$ cat src/rtl/alu_pkg.sv
// alu_pkg: opcode encoding, flag bundle and opcode validity helper for the pipelined ALU
package alu_pkg;

    typedef enum logic [3:0] {
        SEL       = 4'd0,
        INC       = 4'd1,
        DEC       = 4'd2,
        ADD       = 4'd3,
        ADD_c     = 4'd4,
        SUB       = 4'd5,
        SUB_b     = 4'd6,
        AND       = 4'd7,
        OR        = 4'd8,
        XOR       = 4'd9,
        SHIFT_L   = 4'd10,
        SHIFT_R   = 4'd11,
        ROTATE_L  = 4'd12,
        ROTATE_R  = 4'd13,
        invalid_1 = 4'd14,
        invalid_2 = 4'd15
    } opcode_e;

    typedef struct packed {
        logic carry;
        logic overflow;
        logic zero;
    } alu_flags_t;

    function automatic logic is_valid_op(opcode_e op);
        return (op != invalid_1) && (op != invalid_2);
    endfunction

endpackage

$ cat src/rtl/alu_pipe_if.sv
// alu_pipe_if: operand/result handshake bundle; master drives operands and consumes results
interface alu_pipe_if #(
    parameter int WIDTH     = 8,
    parameter int ERR_CNT_W = 4
);
    import alu_pkg::*;

    logic                 valid_in;
    logic                 ready_in;
    logic [WIDTH-1:0]     a;
    logic [WIDTH-1:0]     b;
    logic                 cin;
    opcode_e              ctl;
    logic                 valid_out;
    logic                 ready_out;
    logic [WIDTH-1:0]     alu;
    logic                 carry;
    logic                 overflow;
    logic                 zero;
    logic                 err;
    logic [ERR_CNT_W-1:0] err_cnt;

    modport master (
        output valid_in, a, b, cin, ctl, ready_out,
        input  ready_in, valid_out, alu, carry, overflow, zero, err, err_cnt
    );

    modport slave (
        input  valid_in, a, b, cin, ctl, ready_out,
        output ready_in, valid_out, alu, carry, overflow, zero, err, err_cnt
    );

endinterface

$ cat src/rtl/alu_pipe_core.sv
// alu_pipe_core: combinational ALU datapath producing result and carry/overflow/zero flags
module alu_pipe_core
    import alu_pkg::*;
#(
    parameter int WIDTH = 8
) (
    input  logic [WIDTH-1:0] a_i,
    input  logic [WIDTH-1:0] b_i,
    input  logic             cin_i,
    input  opcode_e          ctl_i,
    output logic [WIDTH-1:0] result_o,
    output alu_flags_t       flags_o
);

    localparam logic [WIDTH-1:0] MAX_POS = {1'b0, {(WIDTH-1){1'b1}}};
    localparam logic [WIDTH-1:0] MIN_NEG = {1'b1, {(WIDTH-1){1'b0}}};

    logic           cin_add;
    logic           cin_sub;
    logic [WIDTH:0] sum;
    logic [WIDTH:0] diff;

    assign cin_add = (ctl_i == ADD_c) && cin_i;
    assign cin_sub = (ctl_i == SUB_b) && cin_i;
    assign sum     = {1'b0, a_i} + {1'b0, b_i} + (WIDTH+1)'(cin_add);
    assign diff    = {1'b0, a_i} - {1'b0, b_i} - (WIDTH+1)'(cin_sub);

    // opcode decode; bit WIDTH of the widened sum/difference is the carry/borrow
    always_comb begin
        result_o = '0;
        flags_o  = '0;
        case (ctl_i)
            SEL:      result_o = b_i;
            INC: begin
                result_o         = b_i + WIDTH'(1);
                flags_o.overflow = (b_i == MAX_POS);
            end
            DEC: begin
                result_o         = b_i - WIDTH'(1);
                flags_o.overflow = (b_i == MIN_NEG);
            end
            ADD, ADD_c: begin
                result_o         = sum[WIDTH-1:0];
                flags_o.carry    = sum[WIDTH];
                flags_o.overflow = (a_i[WIDTH-1] == b_i[WIDTH-1]) && (sum[WIDTH-1] != a_i[WIDTH-1]);
            end
            SUB, SUB_b: begin
                result_o         = diff[WIDTH-1:0];
                flags_o.carry    = diff[WIDTH];
                flags_o.overflow = (a_i[WIDTH-1] != b_i[WIDTH-1]) && (diff[WIDTH-1] != a_i[WIDTH-1]);
            end
            AND:      result_o = a_i & b_i;
            OR:       result_o = a_i | b_i;
            XOR:      result_o = a_i ^ b_i;
            SHIFT_L:  result_o = a_i << 1;
            SHIFT_R:  result_o = a_i >> 1;
            ROTATE_L: result_o = {a_i[WIDTH-2:0], a_i[WIDTH-1]};
            ROTATE_R: result_o = {a_i[0], a_i[WIDTH-1:1]};
            default:  result_o = '0;
        endcase
        flags_o.zero = (result_o == '0);
    end

endmodule

$ cat src/rtl/alu_pipe.sv
// alu_pipe: two-stage valid/ready ALU pipeline with invalid-opcode drop and saturating error count
module alu_pipe
    import alu_pkg::*;
#(
    parameter int WIDTH     = 8,
    parameter int ERR_CNT_W = 4
) (
    input  logic     clk,
    input  logic     reset,
    alu_pipe_if.slave bus
);

    logic                 s1_valid_q, s1_valid_d;
    logic [WIDTH-1:0]     s1_a_q, s1_b_q;
    logic                 s1_cin_q;
    opcode_e              s1_ctl_q;
    logic                 valid_out_q, valid_out_d;
    logic [WIDTH-1:0]     alu_q;
    alu_flags_t           flags_q;
    logic                 err_q, err_d;
    logic [ERR_CNT_W-1:0] err_cnt_q, err_cnt_d;
    logic [WIDTH-1:0]     core_result;
    alu_flags_t           core_flags;
    logic                 s1_en, s2_en, s1_ok;

    // S2 empties or is consumed this cycle; S1 may refill whenever S2 advances or S1 is empty
    assign s2_en       = !valid_out_q || bus.ready_out;
    assign s1_en       = !s1_valid_q || s2_en;
    assign s1_ok       = s1_valid_q && is_valid_op(s1_ctl_q);
    assign s1_valid_d  = s1_en ? bus.valid_in : s1_valid_q;
    assign valid_out_d = s2_en ? s1_ok : valid_out_q;
    assign err_d       = s2_en && s1_valid_q && !is_valid_op(s1_ctl_q);
    assign err_cnt_d   = (err_d && err_cnt_q != '1) ? err_cnt_q + ERR_CNT_W'(1) : err_cnt_q;

    alu_pipe_core #(.WIDTH(WIDTH)) u_core (
        .a_i      (s1_a_q),
        .b_i      (s1_b_q),
        .cin_i    (s1_cin_q),
        .ctl_i    (s1_ctl_q),
        .result_o (core_result),
        .flags_o  (core_flags)
    );

    // S1: operand capture on every accepted input beat
    always_ff @(posedge clk or negedge reset) begin
        if (!reset) begin
            s1_valid_q <= 1'b0;
            s1_a_q     <= '0;
            s1_b_q     <= '0;
            s1_cin_q   <= 1'b0;
            s1_ctl_q   <= SEL;
        end else begin
            s1_valid_q <= s1_valid_d;
            if (s1_en && bus.valid_in) begin
                s1_a_q   <= bus.a;
                s1_b_q   <= bus.b;
                s1_cin_q <= bus.cin;
                s1_ctl_q <= bus.ctl;
            end
        end
    end

    // S2: result register, error pulse and saturating error counter
    always_ff @(posedge clk or negedge reset) begin
        if (!reset) begin
            valid_out_q <= 1'b0;
            alu_q       <= '0;
            flags_q     <= '0;
            err_q       <= 1'b0;
            err_cnt_q   <= '0;
        end else begin
            valid_out_q <= valid_out_d;
            err_q       <= err_d;
            err_cnt_q   <= err_cnt_d;
            if (s2_en && s1_ok) begin
                alu_q   <= core_result;
                flags_q <= core_flags;
            end
        end
    end

    assign bus.ready_in  = s1_en;
    assign bus.valid_out = valid_out_q;
    assign bus.alu       = alu_q;
    assign bus.carry     = flags_q.carry;
    assign bus.overflow  = flags_q.overflow;
    assign bus.zero      = flags_q.zero && valid_out_q;
    assign bus.err       = err_q;
    assign bus.err_cnt   = err_cnt_q;

endmodule

$ cat src/flat_wrapper.sv
// flat-port wrapper written by rule: the top's interface ports become plain ports
module alu_pipe_flat import alu_pkg::*;
#(
    parameter int WIDTH     = 8,
    parameter int ERR_CNT_W = 4
)
  (clk, reset, bus_valid_in, bus_a, bus_b, bus_cin, bus_ctl, bus_ready_out, bus_ready_in, bus_valid_out, bus_alu, bus_carry, bus_overflow, bus_zero, bus_err, bus_err_cnt);
  alu_pipe_if #(.WIDTH(WIDTH), .ERR_CNT_W(ERR_CNT_W)) bus_i ();
  input  logic clk;
  input  logic reset;
  input wire logic [$bits(bus_i.valid_in)-1:0] bus_valid_in;
  input wire logic [$bits(bus_i.a)-1:0] bus_a;
  input wire logic [$bits(bus_i.b)-1:0] bus_b;
  input wire logic [$bits(bus_i.cin)-1:0] bus_cin;
  input wire logic [$bits(bus_i.ctl)-1:0] bus_ctl;
  input wire logic [$bits(bus_i.ready_out)-1:0] bus_ready_out;
  output wire logic [$bits(bus_i.ready_in)-1:0] bus_ready_in;
  output wire logic [$bits(bus_i.valid_out)-1:0] bus_valid_out;
  output wire logic [$bits(bus_i.alu)-1:0] bus_alu;
  output wire logic [$bits(bus_i.carry)-1:0] bus_carry;
  output wire logic [$bits(bus_i.overflow)-1:0] bus_overflow;
  output wire logic [$bits(bus_i.zero)-1:0] bus_zero;
  output wire logic [$bits(bus_i.err)-1:0] bus_err;
  output wire logic [$bits(bus_i.err_cnt)-1:0] bus_err_cnt;
  assign bus_i.valid_in = bus_valid_in;
  assign bus_i.a = bus_a;
  assign bus_i.b = bus_b;
  assign bus_i.cin = bus_cin;
  assign bus_i.ctl = bus_ctl;
  assign bus_i.ready_out = bus_ready_out;
  assign bus_ready_in = bus_i.ready_in;
  assign bus_valid_out = bus_i.valid_out;
  assign bus_alu = bus_i.alu;
  assign bus_carry = bus_i.carry;
  assign bus_overflow = bus_i.overflow;
  assign bus_zero = bus_i.zero;
  assign bus_err = bus_i.err;
  assign bus_err_cnt = bus_i.err_cnt;
  alu_pipe #(.WIDTH(WIDTH), .ERR_CNT_W(ERR_CNT_W)) u_core (.clk(clk), .reset(reset), .bus(bus_i));
endmodule
$ cat config.mk
export PLATFORM = asap7
export DESIGN_NAME = alu_pipe_flat
export DESIGN_NICKNAME = d
export VERILOG_FILES = /design/src/rtl/alu_pkg.sv /design/src/rtl/alu_pipe_if.sv /design/src/rtl/alu_pipe_core.sv /design/src/rtl/alu_pipe.sv /design/src/flat_wrapper.sv
export SDC_FILE = /design/constraint.sdc
export NUM_CORES = 1
export LEC_CHECK = 0
export ABC_AREA = 0
export BUFFER_PORTS_ARGS = -buffer_cell BUFx3_ASAP7_75t_R
export CELL_PAD_IN_SITES_DETAIL_PLACEMENT = 0
export CELL_PAD_IN_SITES_GLOBAL_PLACEMENT = 1
export CORE_UTILIZATION = 43
export CORNER = TC
export DETAILED_ROUTE_END_ITERATION = 12
export PLACE_DENSITY = 0.82
export SLEW_MARGIN = 10
export SYNTH_ARGS = -nofsm -noshare
export SYNTH_HDL_FRONTEND = slang
export SYNTH_SLANG_ARGS = --single-unit
$ cat constraint.sdc
# times in ps, capacitances in fF
create_clock -name clk -period 500 [get_ports clk]
set_clock_uncertainty 15 [all_clocks]
set_input_delay 75 -clock clk [delete_from_list [all_inputs] [get_ports clk]]
set_output_delay 75 -clock clk [all_outputs]
set_load 3 [all_outputs]
# Word-level counts from Yosys, hierarchy flattened
# Index checks and enable logic that the tools add are counted.
op_classes:
  add_sub_neg: 7
  n_eq_ne: 22
  n_mux: 3
  bitwise_logic: 3
  reduce_logical: 21
op_table:
  columns: ["operator", "count"]
  rows:
  - ["case mux 8 bit (12 select lines)", 1]
  - ["equality test 4 bit, second input constant", 6]
  - ["equality test 4 x 3 -> 1 bit, second input constant", 4]
  - ["logical AND 1 bit", 12]
  - ["inequality test 4 bit, second input constant", 3]
  - ["adder 8 x 8 -> 9 bit", 1]
  - ["adder 9 x 1 -> 9 bit", 1]
  - ["subtractor 8 x 8 -> 9 bit", 1]
  - ["subtractor 9 x 1 -> 9 bit", 1]
  - ["adder 8 x 1 -> 8 bit, second input constant", 1]
  - ["bitwise AND 8 bit", 1]
  - ["equality test 4 x 2 -> 1 bit, second input constant", 2]
  - ["equality test 8 x 7 -> 1 bit, second input constant", 1]
  - ["equality test 8 bit, second input constant", 1]
  - ["zero test 8 bit", 1]
  - ["bitwise OR 8 bit", 1]
  - ["subtractor 8 x 1 -> 8 bit, second input constant", 1]
  - ["XOR 8 bit", 1]
  - ["adder 4 x 1 -> 4 bit, second input constant", 1]
  - ["equality test 4 x 1 -> 1 bit, second input constant", 1]
  - ["zero test 4 bit", 1]
  - ["case mux 1 bit (4 select lines)", 1]
  - ["OR reduction 2 bit", 2]
  - ["zero test 1 bit", 3]
  - ["other kinds (4)", 7]
totals:
  regBits: 39
  output_inout_bits: 18
  word_cells: 68

# Logic depth before layout (Yosys ltp)
# Gate-level depths: netlist of the first run.
logic_depth:
  depth_word: 6
  ltp_mapped: 18
  depth_no_buf: 16

# Cells and area by module
# Synthesis of the first run repeated with hierarchy kept, for this count alone.
unflattened:
  cells_unflattened: 434
  hier_area_um2: 53.188
by_module_without_submodules:
  columns: ["mod", "n_inst", "cells_per_inst", "area_per_inst_um2", "seq_area_each_um2"]
  rows:
  - ["alu_pipe_core", 1, 255, 26.725, 0.000]
  - ["alu_pipe", 1, 179, 26.463, 14.784]

# Worst setup path before layout of the first run
# OpenSTA, ideal clock, no wires.
synth_path:
  kind: "flip-flop to flip-flop"
  start: "register u_core.s1_ctl_q[2]"
  end: "register u_core.flags_q[0] (netlist name)"
  t_arrival_ps: 520.7
  required_ps: 463.2
  slack_ps: -57.5
  path_stages_with_launch: 18
  n_path_buf: 1
  period_less_slack_ps: 557.5
  cell_sequence: "DFFASRHQNx1 NAND2x1 OR3x1 BUFx3 INVx2 FAx1 OA21x2 AO21x1 FAx1 INVx1 FAx1 XOR2x2 XNOR2x1 OA222x2 OA211x2 OA21x2 AND5x1 AO32x1"
synth_between:
  elab_chain_len: 5
  word_cells_on_any_way: 27
synth_rtl:
  columns: ["element", "line_no", "text"]
  rows:
  - ["from (decl)", "alu_pipe.sv:16", "opcode_e s1_ctl_q;"]
  - ["from (signal assigned)", "alu_pipe.sv:58", "s1_ctl_q <= bus.ctl;"]
  - ["equality test 4 x 3 -> 1 bit, on equally long branches", "alu_pipe_core.sv:24, alu_pipe_core.sv:32, alu_pipe_core.sv:23", null]
  - ["logical AND 1 bit, on equally long branches", "alu_pipe_core.sv:24, alu_pipe_core.sv:23", null]
  - ["subtractor 9 x 1 -> 9 bit or adder 9 x 1 -> 9 bit (tied branches)", "alu_pipe_core.sv:26, alu_pipe_core.sv:25", null]
  - ["case mux 8 bit (12 select lines)", "alu_pipe_core.sv:32", "case (ctl_i)"]
  - ["zero test 8 bit", "alu_pipe_core.sv:61", "flags_o.zero = (result_o == '0);"]
  - ["to (signal assigned)", "alu_pipe.sv:77", "flags_q <= core_flags;"]
  - ["to (decl)", "alu_pipe.sv:19", "alu_flags_t flags_q;"]
# Parallel ways exist; a longest one is shown, timed or not.
# A chain may end at the register's enable or synchronous reset.

# Worst setup path in the final report of the first run
layout_path:
  start: "register u_core.s1_ctl_q[3]"
  end: "register u_core.flags_q[0] (netlist name)"
# Same word-level chain as after synthesis.

==> results_dict.tcl, run 1 <==
set metrics [dict create \
    grt_pass1_wl_mm 1.805 \
    hold_viol 0 \
    fin_crit_sh_pct 106.4 \
    ios 43 \
    postSynthCellCount 396 \
    fin_nets 524 \
    drc 0 \
    ctsHoldBuffers 0 \
    synth_adder_area_share_pct 6.028 \
    path_max_fanout 3 \
    synth_top_area_cell "DFFASRHQNx1" \
    cpLargestDelayFamily "compound AO/OA/AOI/OAI gates" \
    gp_congestion 0.6199 \
    power.leakage_nw 44.36 \
    vias 4018 \
    cap_violations 0 \
    end_kind "register" \
    start_util_pct 44.13 \
    clk_latency_ps 58 \
    post_drt_wl_per_cell_um 1.977 \
    drv_slew 0 \
    synth_top_area_share_pct 28.30 \
    numPortBuffers 42 \
    worstPathRequired_ps 527 \
    gr-usage-m4_pct 2.106 \
    die_w_um 13.02 \
    yosys_register_bits 39 \
    die_area_um2 169.6 \
    via_per_inst 7.037 \
    cts_tree "built" \
    yosys-top-cells-area "DFFASRHQNx1 (28%), XNOR2x2 (5.5%), AO21x1 (5.0%), NOR2x1 (4.2%), OA21x2 (3.7%)" \
    ant_nets 0 \
    synthDistinctLibCells 44 \
    path_clk_slew_ps 26 \
    drt_pre_antenna_iters 4 \
    tightestPinTransition_ps 199.1 \
    cp_slowest_cell "DFFASRHQNx1" \
    critical_path_buf_inv_count 2 \
    ys.flop_type "DFFASRHQNx1" \
    area_delta_synth_final_pct 18.53 \
    htreeDepth 2 \
    hp-class "input port to asynchronous set/reset pin" \
    slew_headroom_pct 37.79 \
    cts.sinks 39 \
    synth_comb_area_leader "compound AO/OA/AOI/OAI gates" \
    dpl.cell_count 557 \
    finalSetupViolCount 3 \
    syn-cell-area_um2 52.24 \
    max_stage_delay_ps 67 \
    finish.utilization_pct 52.30 \
    cts-root-buf "BUFx4" \
    ys_seq_area_share_pct 28.30 \
    cp.arrival_ps 559 \
    die_y_um 13.02 \
    ir_drop_mv 3.518 \
    power_density_nw_per_um2 8035 \
    start_kind "register" \
    clock_tree.buffer_depth 2 \
    grtUsagem3_pct 18.07 \
    grt-ovfl-total 0 \
    synth_compound_area_share_pct 24.56 \
    fmax_ghz 1.880 \
    grt-busiest-layer "M2" \
    grt_pass1_vias 3725 \
    core_area_um2 118.4 \
    use_m2_pct 18.64 \
    drive_above_1_share_pct 41.14 \
    first_iter_violations 73 \
    cts_inserted_buffers 5 \
    synth-xor-area-share_pct 9.657 \
    stdcell_count 571 \
    grt_max_degree 43 \
    status "complete, but fails checks" \
    dp_hpwl_um 863.8 \
    yosys.area_share.simple_pct 22.08 \
    grt_use_total_pct 8.339 \
    path_cells "NAND2x1 > OR3x2 > INVx6 > FAx1 > OA21x2 > AO21x1 > FAx1 > INVx1 > FAx1 > XOR2x2 > XNOR2x1 > OA222x2 > OA211x2 > OA21x2 > AND5x1 > AO32x1" \
    routed_wl_mm 1.129 \
    fp-row-count 40 \
    worst-setup-path-type "register to register" \
    synthArstFlopShare_pct 100.0 \
    rsz0062_at_grt "true" \
    cp_common_cell "FAx1" \
    postSynthAreaPerCell_um2 0.1319 \
    final.min_clock_period_ps 531.8 \
    worst_slack_ps -31.84 \
    diodes 0 \
    yosysWarnings 1 \
    violations "setup timing" \
]
final timing paths:
check                                           startpoint  cells past startpoint                                end  slack [ps]
max                         u_core.s1_ctl_q[3]$_DFFE_PN0P_                     16      u_core.flags_q[0]$_DFFE_PN0P_         -32
min                                                  reset                      1       u_core.s1_b_q[2]$_DFFE_PN0P_          15
max reg2reg                 u_core.s1_ctl_q[3]$_DFFE_PN0P_                     16      u_core.flags_q[0]$_DFFE_PN0P_         -32
min reg2reg                u_core.bus.overflow$_DFFE_PN0P_                      1    u_core.bus.overflow$_DFFE_PN0P_          41
max in group asynchronous                            reset                      1  u_core.bus.err_cnt[2]$_DFFE_PN0P_         425
min in group clk                              bus_valid_in                      2      u_core.s1_valid_q$_DFFE_PN0P_          17
state kept, by name, summed over array words and instances, names as in the netlist:
| register | count |
|---|---|
| u_core.bus.alu | 8 |
| u_core.s1_a_q | 8 |
| u_core.s1_b_q | 8 |
| u_core.bus.err_cnt | 4 |
| u_core.s1_ctl_q | 4 |
| u_core.bus.carry | 1 |
| u_core.bus.err | 1 |
| u_core.bus.overflow | 1 |
| u_core.bus.valid_out | 1 |
| u_core.flags_q | 1 |
| u_core.s1_cin_q | 1 |
| u_core.s1_valid_q | 1 |
cells in the final DEF, fill, tap and decap left out, types with 4 or more instances in the layout:
| master | netlist | final |
|---|---|---|
| NOR2x1 | 25 | 25 |
| XNOR2x1 | 4 | 4 |
| AND4x1 | 8 | 8 |
| OA211x2 | 11 | 11 |
| FAx1 | 9 | 9 |
| OR3x1 | 18 | 17 |
| TIEHIx1 | 1 | 39 |
| INVx2 | 5 | 5 |
| AOI21x1 | 4 | 4 |
| XNOR2x2 | 18 | 18 |
| XOR2x2 | 8 | 8 |
| NAND2x1 | 20 | 20 |
| BUFx4 | 0 | 5 |
| MAJx2 | 10 | 10 |
| INVx1 | 44 | 43 |
| AND2x2 | 15 | 15 |
| OR2x2 | 8 | 8 |
| DFFASRHQNx1 | 39 | 39 |
| AO221x1 | 5 | 5 |
| OA222x2 | 7 | 7 |
| BUFx3 | 8 | 73 |
| AND3x1 | 10 | 10 |
| AND5x1 | 6 | 6 |
| AOI22x1 | 4 | 4 |
| AO21x1 | 30 | 30 |
| OR4x1 | 6 | 6 |
| BUFx6f | 4 | 4 |
| OA22x2 | 6 | 6 |
| OA21x2 | 19 | 19 |
worst reg2reg max path, delay by kind of cell (launching register included):
| kind | cells | stage delay, ps |
|---|---|---|
| buf+inv | 2 | 36 |
| fa+ha+maj | 3 | 82 |
| simple gates | 3 | 96 |
| flops | 1 | 67 |
| compound gates | 6 | 167 |
| xor+xnor | 2 | 54 |
logic make-up after synthesis:
group | after synthesis
adder cells (fa/ha/maj) | 19
AND/OR/NAND/NOR | 122
AO/OA/AOI/OAI | 105
buffers and inverters | 79
XOR/XNOR | 31
other | 1
flip-flops | 39
final cells by class:
type	count	area (um^2)
clock buffers	6	0.7144
clock inverters	2	0.1750
fillers	631	56.47
inverters	49	2.289
multi-input cells	277	32.57
flip-flops and latches	39	14.78
well taps	80	2.333
tie cells	39	1.706
repair buffers	79	7.348
synthesized netlist by cell type (2+ instances only):
cell,count
DFFASRHQNx1,39
AOI21x1,4
NAND2x1,20
NOR2x1,25
AND2x2,15
OR5x1,2
OAI21x1,3
INVx2,5
AO32x1,3
BUFx2,17
OAI22x1,2
OR4x1,6
OA222x2,7
OR3x1,18
MAJx2,10
OA31x2,2
INVx1,44
AOI221x1,2
OA211x2,11
XOR2x2,8
AND5x1,6
BUFx3,8
OR2x2,8
AO21x1,30
OA21x2,19
AO221x1,5
AOI22x1,4
AND3x1,10
AND4x1,8
XNOR2x1,4
NAND3x1,3
FAx1,9
AOI211x1,3
BUFx6f,4
OA22x2,6
XNOR2x2,18
layer usage:
layer  vias up  wire length, um
M7           -                0
M4          26              101
M3         240              588
M6           0                0
M5           0               23
M2        2243              415
M1        1509                -
metrics by stage:
| step | setup WS [ps] | instance area (um^2) | setup TNS, ps | power [W] | hold slack (ps) |
|---|---|---|---|---|---|
| after floorplan | -44.79 | 54.02 | -72.14 | 0.0003687 | 38.84 |
| after global placement | -24.46 | 60.16 | -38.41 | 0.0004269 | 42.20 |
| after detailed placement | -29.75 | 60.16 | -54.90 | 0.0004302 | 42.91 |
| after CTS | -29.82 | 61.35 | -59.88 | 0.0004948 | 15.85 |
| after global routing | -48.08 | 61.92 | -123.2 | 0.0005165 | 13.76 |
| final | -31.84 | 61.92 | -69.00 | 0.0004976 | 14.73 |
timing repair:
item | 4_1_cts | 5_1_grt
pin swaps | 2 | 9
setup buffers | 2 | 4
setup endpoints to repair | 5 | 6
resized for setup | 5 | 4
report_power, final:
group	switching, W	total [W]	internal, W
clock	0.0000345	0.0000631	0.0000286
combinational	0.000144	0.000302	0.000158
sequential	0.0000240	0.000133	0.000109
(Power assumes the default switching activity.)
==> run 2: changes to the inputs <==
- CORE_UTILIZATION: 43 -> 48
- PLACE_DENSITY: 0.82 -> 0.86
- SLEW_MARGIN: 10 -> 15
- clock period: 500 -> 560 ps (I/O delays scaled with it)
==> run 2 against run 1 <==
Against the previous run: the flow now finishes without violations; design area decreased by 4.3%; first-iteration DRC count increased by 77%; hold slack improved by 9.0 ps; final cell count decreased by 4.6%; maximum frequency decreased by 2.5%; sequential power decreased by 9.8%; non-clock buffer count decreased by 22; routed wire length decreased by 5.7%; combinational power decreased by 18%; critical path depth decreased by 1; highest routed layer unchanged.
==> results_dict.tcl, run 2 (synthesis gave the netlist of run 1 again) <==
set metrics [dict create \
    tns_ps 0 \
    dpl.cell_count 535 \
    ir_drop_mv 2.455 \
    htreeDepth 2 \
    diodes 0 \
    worst-setup-path-type "register to register" \
    die_y_um 12.43 \
    drv_slew 0 \
    critical_path_buf_inv_count 2 \
    path_clk_slew_ps 37 \
    power_density_nw_per_um2 7071 \
    route.m4.wl_um 100 \
    rsz0062_at_grt "false" \
    core_area_um2 106.4 \
    clkPwrFrac_pct 12.0 \
    fp-row-count 38 \
    routed_wl_mm 1.065 \
    cts_inserted_buffers 5 \
    path_cells "BUFx3 > AND5x1 > FAx1 > AO21x1 > AND3x1 > AO21x1 > INVx1 > FAx1 > MAJx2 > MAJx2 > XNOR2x2 > OA211x2 > OA21x2 > AND5x1 > AO32x1" \
    wl_m3_um 538 \
    grt_pass1_vias 3603 \
    ant_nets 0 \
    grt_max_degree 43 \
    final_cell_mix "BUFx3 (57), INVx1 (44), DFFASRHQNx1 (39), TIEHIx1 (39), AO21x1 (30)" \
    end_kind "register" \
    gp_congestion 0.5982 \
    p_seq_share_pct 28.7 \
    die_w_um 12.43 \
    drive_above_1_share_pct 37.95 \
    ios 43 \
    wl_m2_um 398 \
    grt-ovfl-total 0 \
    fmax_ghz 1.834 \
    status "complete, no violations" \
    layout_commonest_cell "BUFx3" \
    stdcell_count 545 \
    finalSetupViolCount 0 \
    fin_crit_sh_pct 97.37 \
    hold_viol 0 \
    clock_tree.buffer_depth 2 \
    cap_violations 0 \
    first_iter_violations 129 \
    cpLargestDelayFamily "compound AO/OA/AOI/OAI gates" \
    via_per_inst 7.136 \
    power.switching_w 0.0001729 \
    start_util_pct 49.11 \
    slew_headroom_pct 36.90 \
    worstPathRequired_ps 584 \
    cp.arrival_ps 570 \
    drt_pre_antenna_iters 4 \
    cts_tree "built" \
    drc 0 \
    cp_slowest_cell "DFFASRHQNx1" \
    intPower_w 0.0002461 \
    dp_hpwl_um 808 \
    nFillCells 621 \
    grt_use_total_pct 8.643 \
    max_stage_delay_ps 68 \
    start_kind "register" \
    p_comb_share_pct 59.3 \
    sw_frac_of_total_pct 41.26 \
    final.min_clock_period_ps 545.3 \
    hp-class "input port to asynchronous set/reset pin" \
    tightestPinTransition_ps 201.9 \
    numPortBuffers 42 \
    cts-root-buf "BUFx2" \
    area_delta_synth_final_pct 13.42 \
    vias 3889 \
    cts.sinks 39 \
    die_area_um2 154.6 \
    clk_latency_ps 55 \
    power.leakage_nw 40.57 \
    path_max_fanout 19 \
    grt_pass1_wl_mm 1.713 \
    post_drt_wl_per_cell_um 1.954 \
    fin_nets 502 \
]
==> run 2: repair_timing <==
| action | 4_1_cts | 5_1_grt |
|---|---|---|
| resized for setup | 0 | 0 |
| setup buffers | 0 | 2 |
| hold buffers | 0 | 0 |
| endpoints found under the hold margin | 0 | 0 |
| endpoints found under the setup margin | 0 | 1 |
==> run 2: metal layers <==
layer	vias to the layer above	track usage [%]	part of all wire [%]
M1	1463	-	-
M2	2181	19.70	37
M3	218	18.30	51
M4	27	2.026	9.4
M5	0	1.960	2.5
M6	0	0	0
M7	-	0	0
==> run 2: path summary, 6_finish.rpt <==
kind                                                 start                                end  slack [ps]  depth (start not counted)
setup / recovery            u_core.s1_ctl_q[3]$_DFFE_PN0P_      u_core.flags_q[0]$_DFFE_PN0P_          15                         15
hold / removal                                       reset       u_core.s1_b_q[2]$_DFFE_PN0P_          24                          1
setup reg to reg            u_core.s1_ctl_q[3]$_DFFE_PN0P_      u_core.flags_q[0]$_DFFE_PN0P_          15                         15
hold reg to reg            u_core.bus.overflow$_DFFE_PN0P_    u_core.bus.overflow$_DFFE_PN0P_          41                          1
max in group asynchronous                            reset  u_core.bus.err_cnt[1]$_DFFE_PN0P_         476                          1
min in group clk                                bus_ctl[1]     u_core.s1_ctl_q[1]$_DFFE_PN0P_          25                          2
==> run 2: per-stage QoR <==
stage / util (%) / hold WS (ps) / setup slack, ps / area [um^2] / power, W
final: 55.70 / 23.76 / 14.73 / 59.25 / 0.0004190
after global routing: 55.70 / 20.92 / 2.399 / 59.25 / 0.0004345
after CTS: 55.54 / 23.17 / 11.50 / 59.08 / 0.0004193
after detailed placement: 54.80 / 42.55 / 16.24 / 58.29 / 0.0003702
after global placement: 54.80 / 42.03 / 24.49 / 58.29 / 0.0003679
after floorplan: - / 40.28 / 2.543 / 53.90 / 0.0003289
==> run 2: cell type report <==
class | count | area [um^2] | share of cell area (%)
well taps | 76 | 2.216 | 3.740
inverters | 49 | 2.216 | 3.740
flip-flops and latches | 39 | 14.78 | 24.95
multi-input cells | 277 | 32.56 | 54.95
clock buffers | 8 | 0.7873 | 1.329
tie cells | 39 | 1.706 | 2.879
repair buffers | 57 | 4.986 | 8.415
==> run 2: power groups by stage <==
stage	sequential (W)	combinational [W]	clock, W
after floorplan	0.000112	0.000217	0
after global placement	0.000122	0.000246	0
after detailed placement	0.000123	0.000247	0
after CTS	0.000120	0.000248	0.0000510
after global routing	0.000122	0.000259	0.0000532
final	0.000120	0.000248	0.0000504
==> run 3: changes to the inputs <==
- CORE_UTILIZATION: 48 -> 25
- PLACE_DENSITY: 0.86 -> 0.53
==> run 3 against run 2 <==
Against the previous run: critical path type unchanged; critical path depth rose by 1; clock power rose by 13%; largest cell class unchanged; final cell count rose by 5.7%; die area grew 75%; maximum frequency increased by 0.81%.
==> results_dict.tcl, run 3 (synthesis gave the netlist of run 1 again) <==
set metrics [dict create \
    cts.sinks 39 \
    power.switching_w 0.0001748 \
    reg2reg_depth 16 \
    grt_max_degree 40 \
    routed_wl_mm 1.256 \
    status "complete, no violations" \
    layout_commonest_cell "BUFx3" \
    sw_frac_of_total_pct 40.78 \
    grt_use_total_pct 5.783 \
    area_delta_synth_final_pct 15.63 \
    dpl.cell_count 568 \
    stdcell_count 576 \
    path_clk_slew_ps 23 \
    worst-setup-path-type "register to register" \
    diodes 0 \
    core_area_um2 206.3 \
    htreeDepth 2 \
    end_kind "register" \
    worstPathRequired_ps 586 \
    die_w_um 16.46 \
    grt_pass1_wl_mm 1.944 \
    cp.arrival_ps 567 \
    intPower_w 0.0002538 \
    r2r_end "u_core.flags_q[0]$_DFFE_PN0P_" \
    power.leakage_nw 40.99 \
    r2r-start "u_core.s1_ctl_q[3]$_DFFE_PN0P_" \
    clk_latency_ps 59 \
    cts_tree "built" \
    hp-class "input port to asynchronous set/reset pin" \
    ant_nets 0 \
    rsz0062_at_grt "false" \
    fp-row-count 53 \
    drt_pre_antenna_iters 3 \
    r2r_slack_ps 19 \
    numPortBuffers 42 \
    start_kind "register" \
    cts_inserted_buffers 5 \
    grt_pass1_vias 3628 \
    grt-ovfl-total 0 \
    final.min_clock_period_ps 540.9 \
    p_seq_share_pct 27.9 \
    vias 3897 \
    tightestPinTransition_ps 163.3 \
    path_max_fanout 5 \
    tns_ps 0 \
    cap_violations 0 \
    drv_slew 0 \
    first_iter_violations 124 \
    cts-root-buf "BUFx4" \
    power_density_nw_per_um2 7097 \
    ios 43 \
    die_y_um 16.46 \
    post_drt_wl_per_cell_um 2.181 \
    finalSetupViolCount 0 \
    finish.utilization_pct 29.28 \
    slew_headroom_pct 48.97 \
    final_cell_mix "BUFx3 (59), INVx1 (44), DFFASRHQNx1 (39), TIEHIx1 (39), AO21x1 (30)" \
    drc 0 \
    die_area_um2 270.8 \
    via_per_inst 6.766 \
    whs_ps 23.37 \
    total_power_w 0.0004287 \
    ir_drop_mv 1.257 \
    p_comb_share_pct 58.8 \
    fin_crit_sh_pct 96.59 \
    drive_above_1_share_pct 38.09 \
    start_util_pct 25.32 \
    clkPwrFrac_pct 13.3 \
    clock_tree.buffer_depth 2 \
    hold_viol 0 \
    fmax_ghz 1.849 \
    dp_hpwl_um 967.1 \
    fin_nets 504 \
    gp_congestion 0.5618 \
]
==> run 3: worst max path at each step <==
stage	startpoint	endpoint	slack [ps]	cells past startpoint
4_1_cts	u_core.s1_ctl_q[2]$_DFFE_PN0P_	u_core.flags_q[0]$_DFFE_PN0P_	14	16
3_3_place_gp	u_core.s1_ctl_q[2]$_DFFE_PN0P_	u_core.flags_q[0]$_DFFE_PN0P_	22	16
3_5_place_dp	u_core.s1_ctl_q[2]$_DFFE_PN0P_	u_core.flags_q[0]$_DFFE_PN0P_	15	16
5_1_grt	u_core.s1_ctl_q[3]$_DFFE_PN0P_	u_core.flags_q[0]$_DFFE_PN0P_	2	16
6_report	u_core.s1_ctl_q[3]$_DFFE_PN0P_	u_core.flags_q[0]$_DFFE_PN0P_	19	16
2_1_floorplan	u_core.s1_ctl_q[2]$_DFFE_PN0P_	u_core.flags_q[0]$_DFFE_PN0P_	3	17
==> run 3: worst max-delay path: stages, from the launching register on <==
cell and delay (ps):
DFFASRHQNx1 64, NAND2x1 17, OR3x1 37, INVx2 22, FAx1 30, OA21x2 33, AO21x1 25, FAx1 28
INVx1 24, FAx1 28, XOR2x2 33, XNOR2x1 21, OA222x2 33, OA211x2 27, OA21x2 24, AND5x1 36
AO32x1 24
==> run 3: layout make-up <==
cell class	count	area, um^2
Inverter	49	2.216
Fill cell	1004	145.9
Timing Repair Buffer	59	5.161
Clock buffer	7	0.8894
Multi-Input combinational cell	277	32.56
Tap cell	106	3.091
Sequential cell	39	14.78
Tie cell	39	1.706
==> run 3: layer usage <==
layer / GRT usage, % / wire [um]
M4: 1.707 / 91
M3: 11.05 / 598
M7: 0 / 0
M2: 14.23 / 538
M5: 1.297 / 27
M6: 0 / 0
==> run 3: what timing repair did <==
action                     4_1_cts  5_1_grt
setup endpoints to repair        0        1
gates resized for setup          0        0
hold buffers                     0        0
setup buffers                    0        1
==> run 3: stage by stage <==
step	area (um^2)	setup WS, ps
5_1_grt	60.40	2.004
4_1_cts	60.32	13.54
3_5_place_dp	59.43	15.14
6_report	60.40	19.09
3_3_place_gp	59.43	22.41
2_1_floorplan	53.90	2.543
==> run 3: power groups by stage <==
| stage | logic (W) | registers (W) | clock network (W) |
|---|---|---|---|
| floorplan | 0.000217 | 0.000112 | 0 |
| global placement | 0.000253 | 0.000122 | 0 |
| detailed placement | 0.000253 | 0.000122 | 0 |
| CTS | 0.000253 | 0.000120 | 0.0000592 |
| global route | 0.000265 | 0.000122 | 0.0000612 |
| finish | 0.000252 | 0.000120 | 0.0000572 |
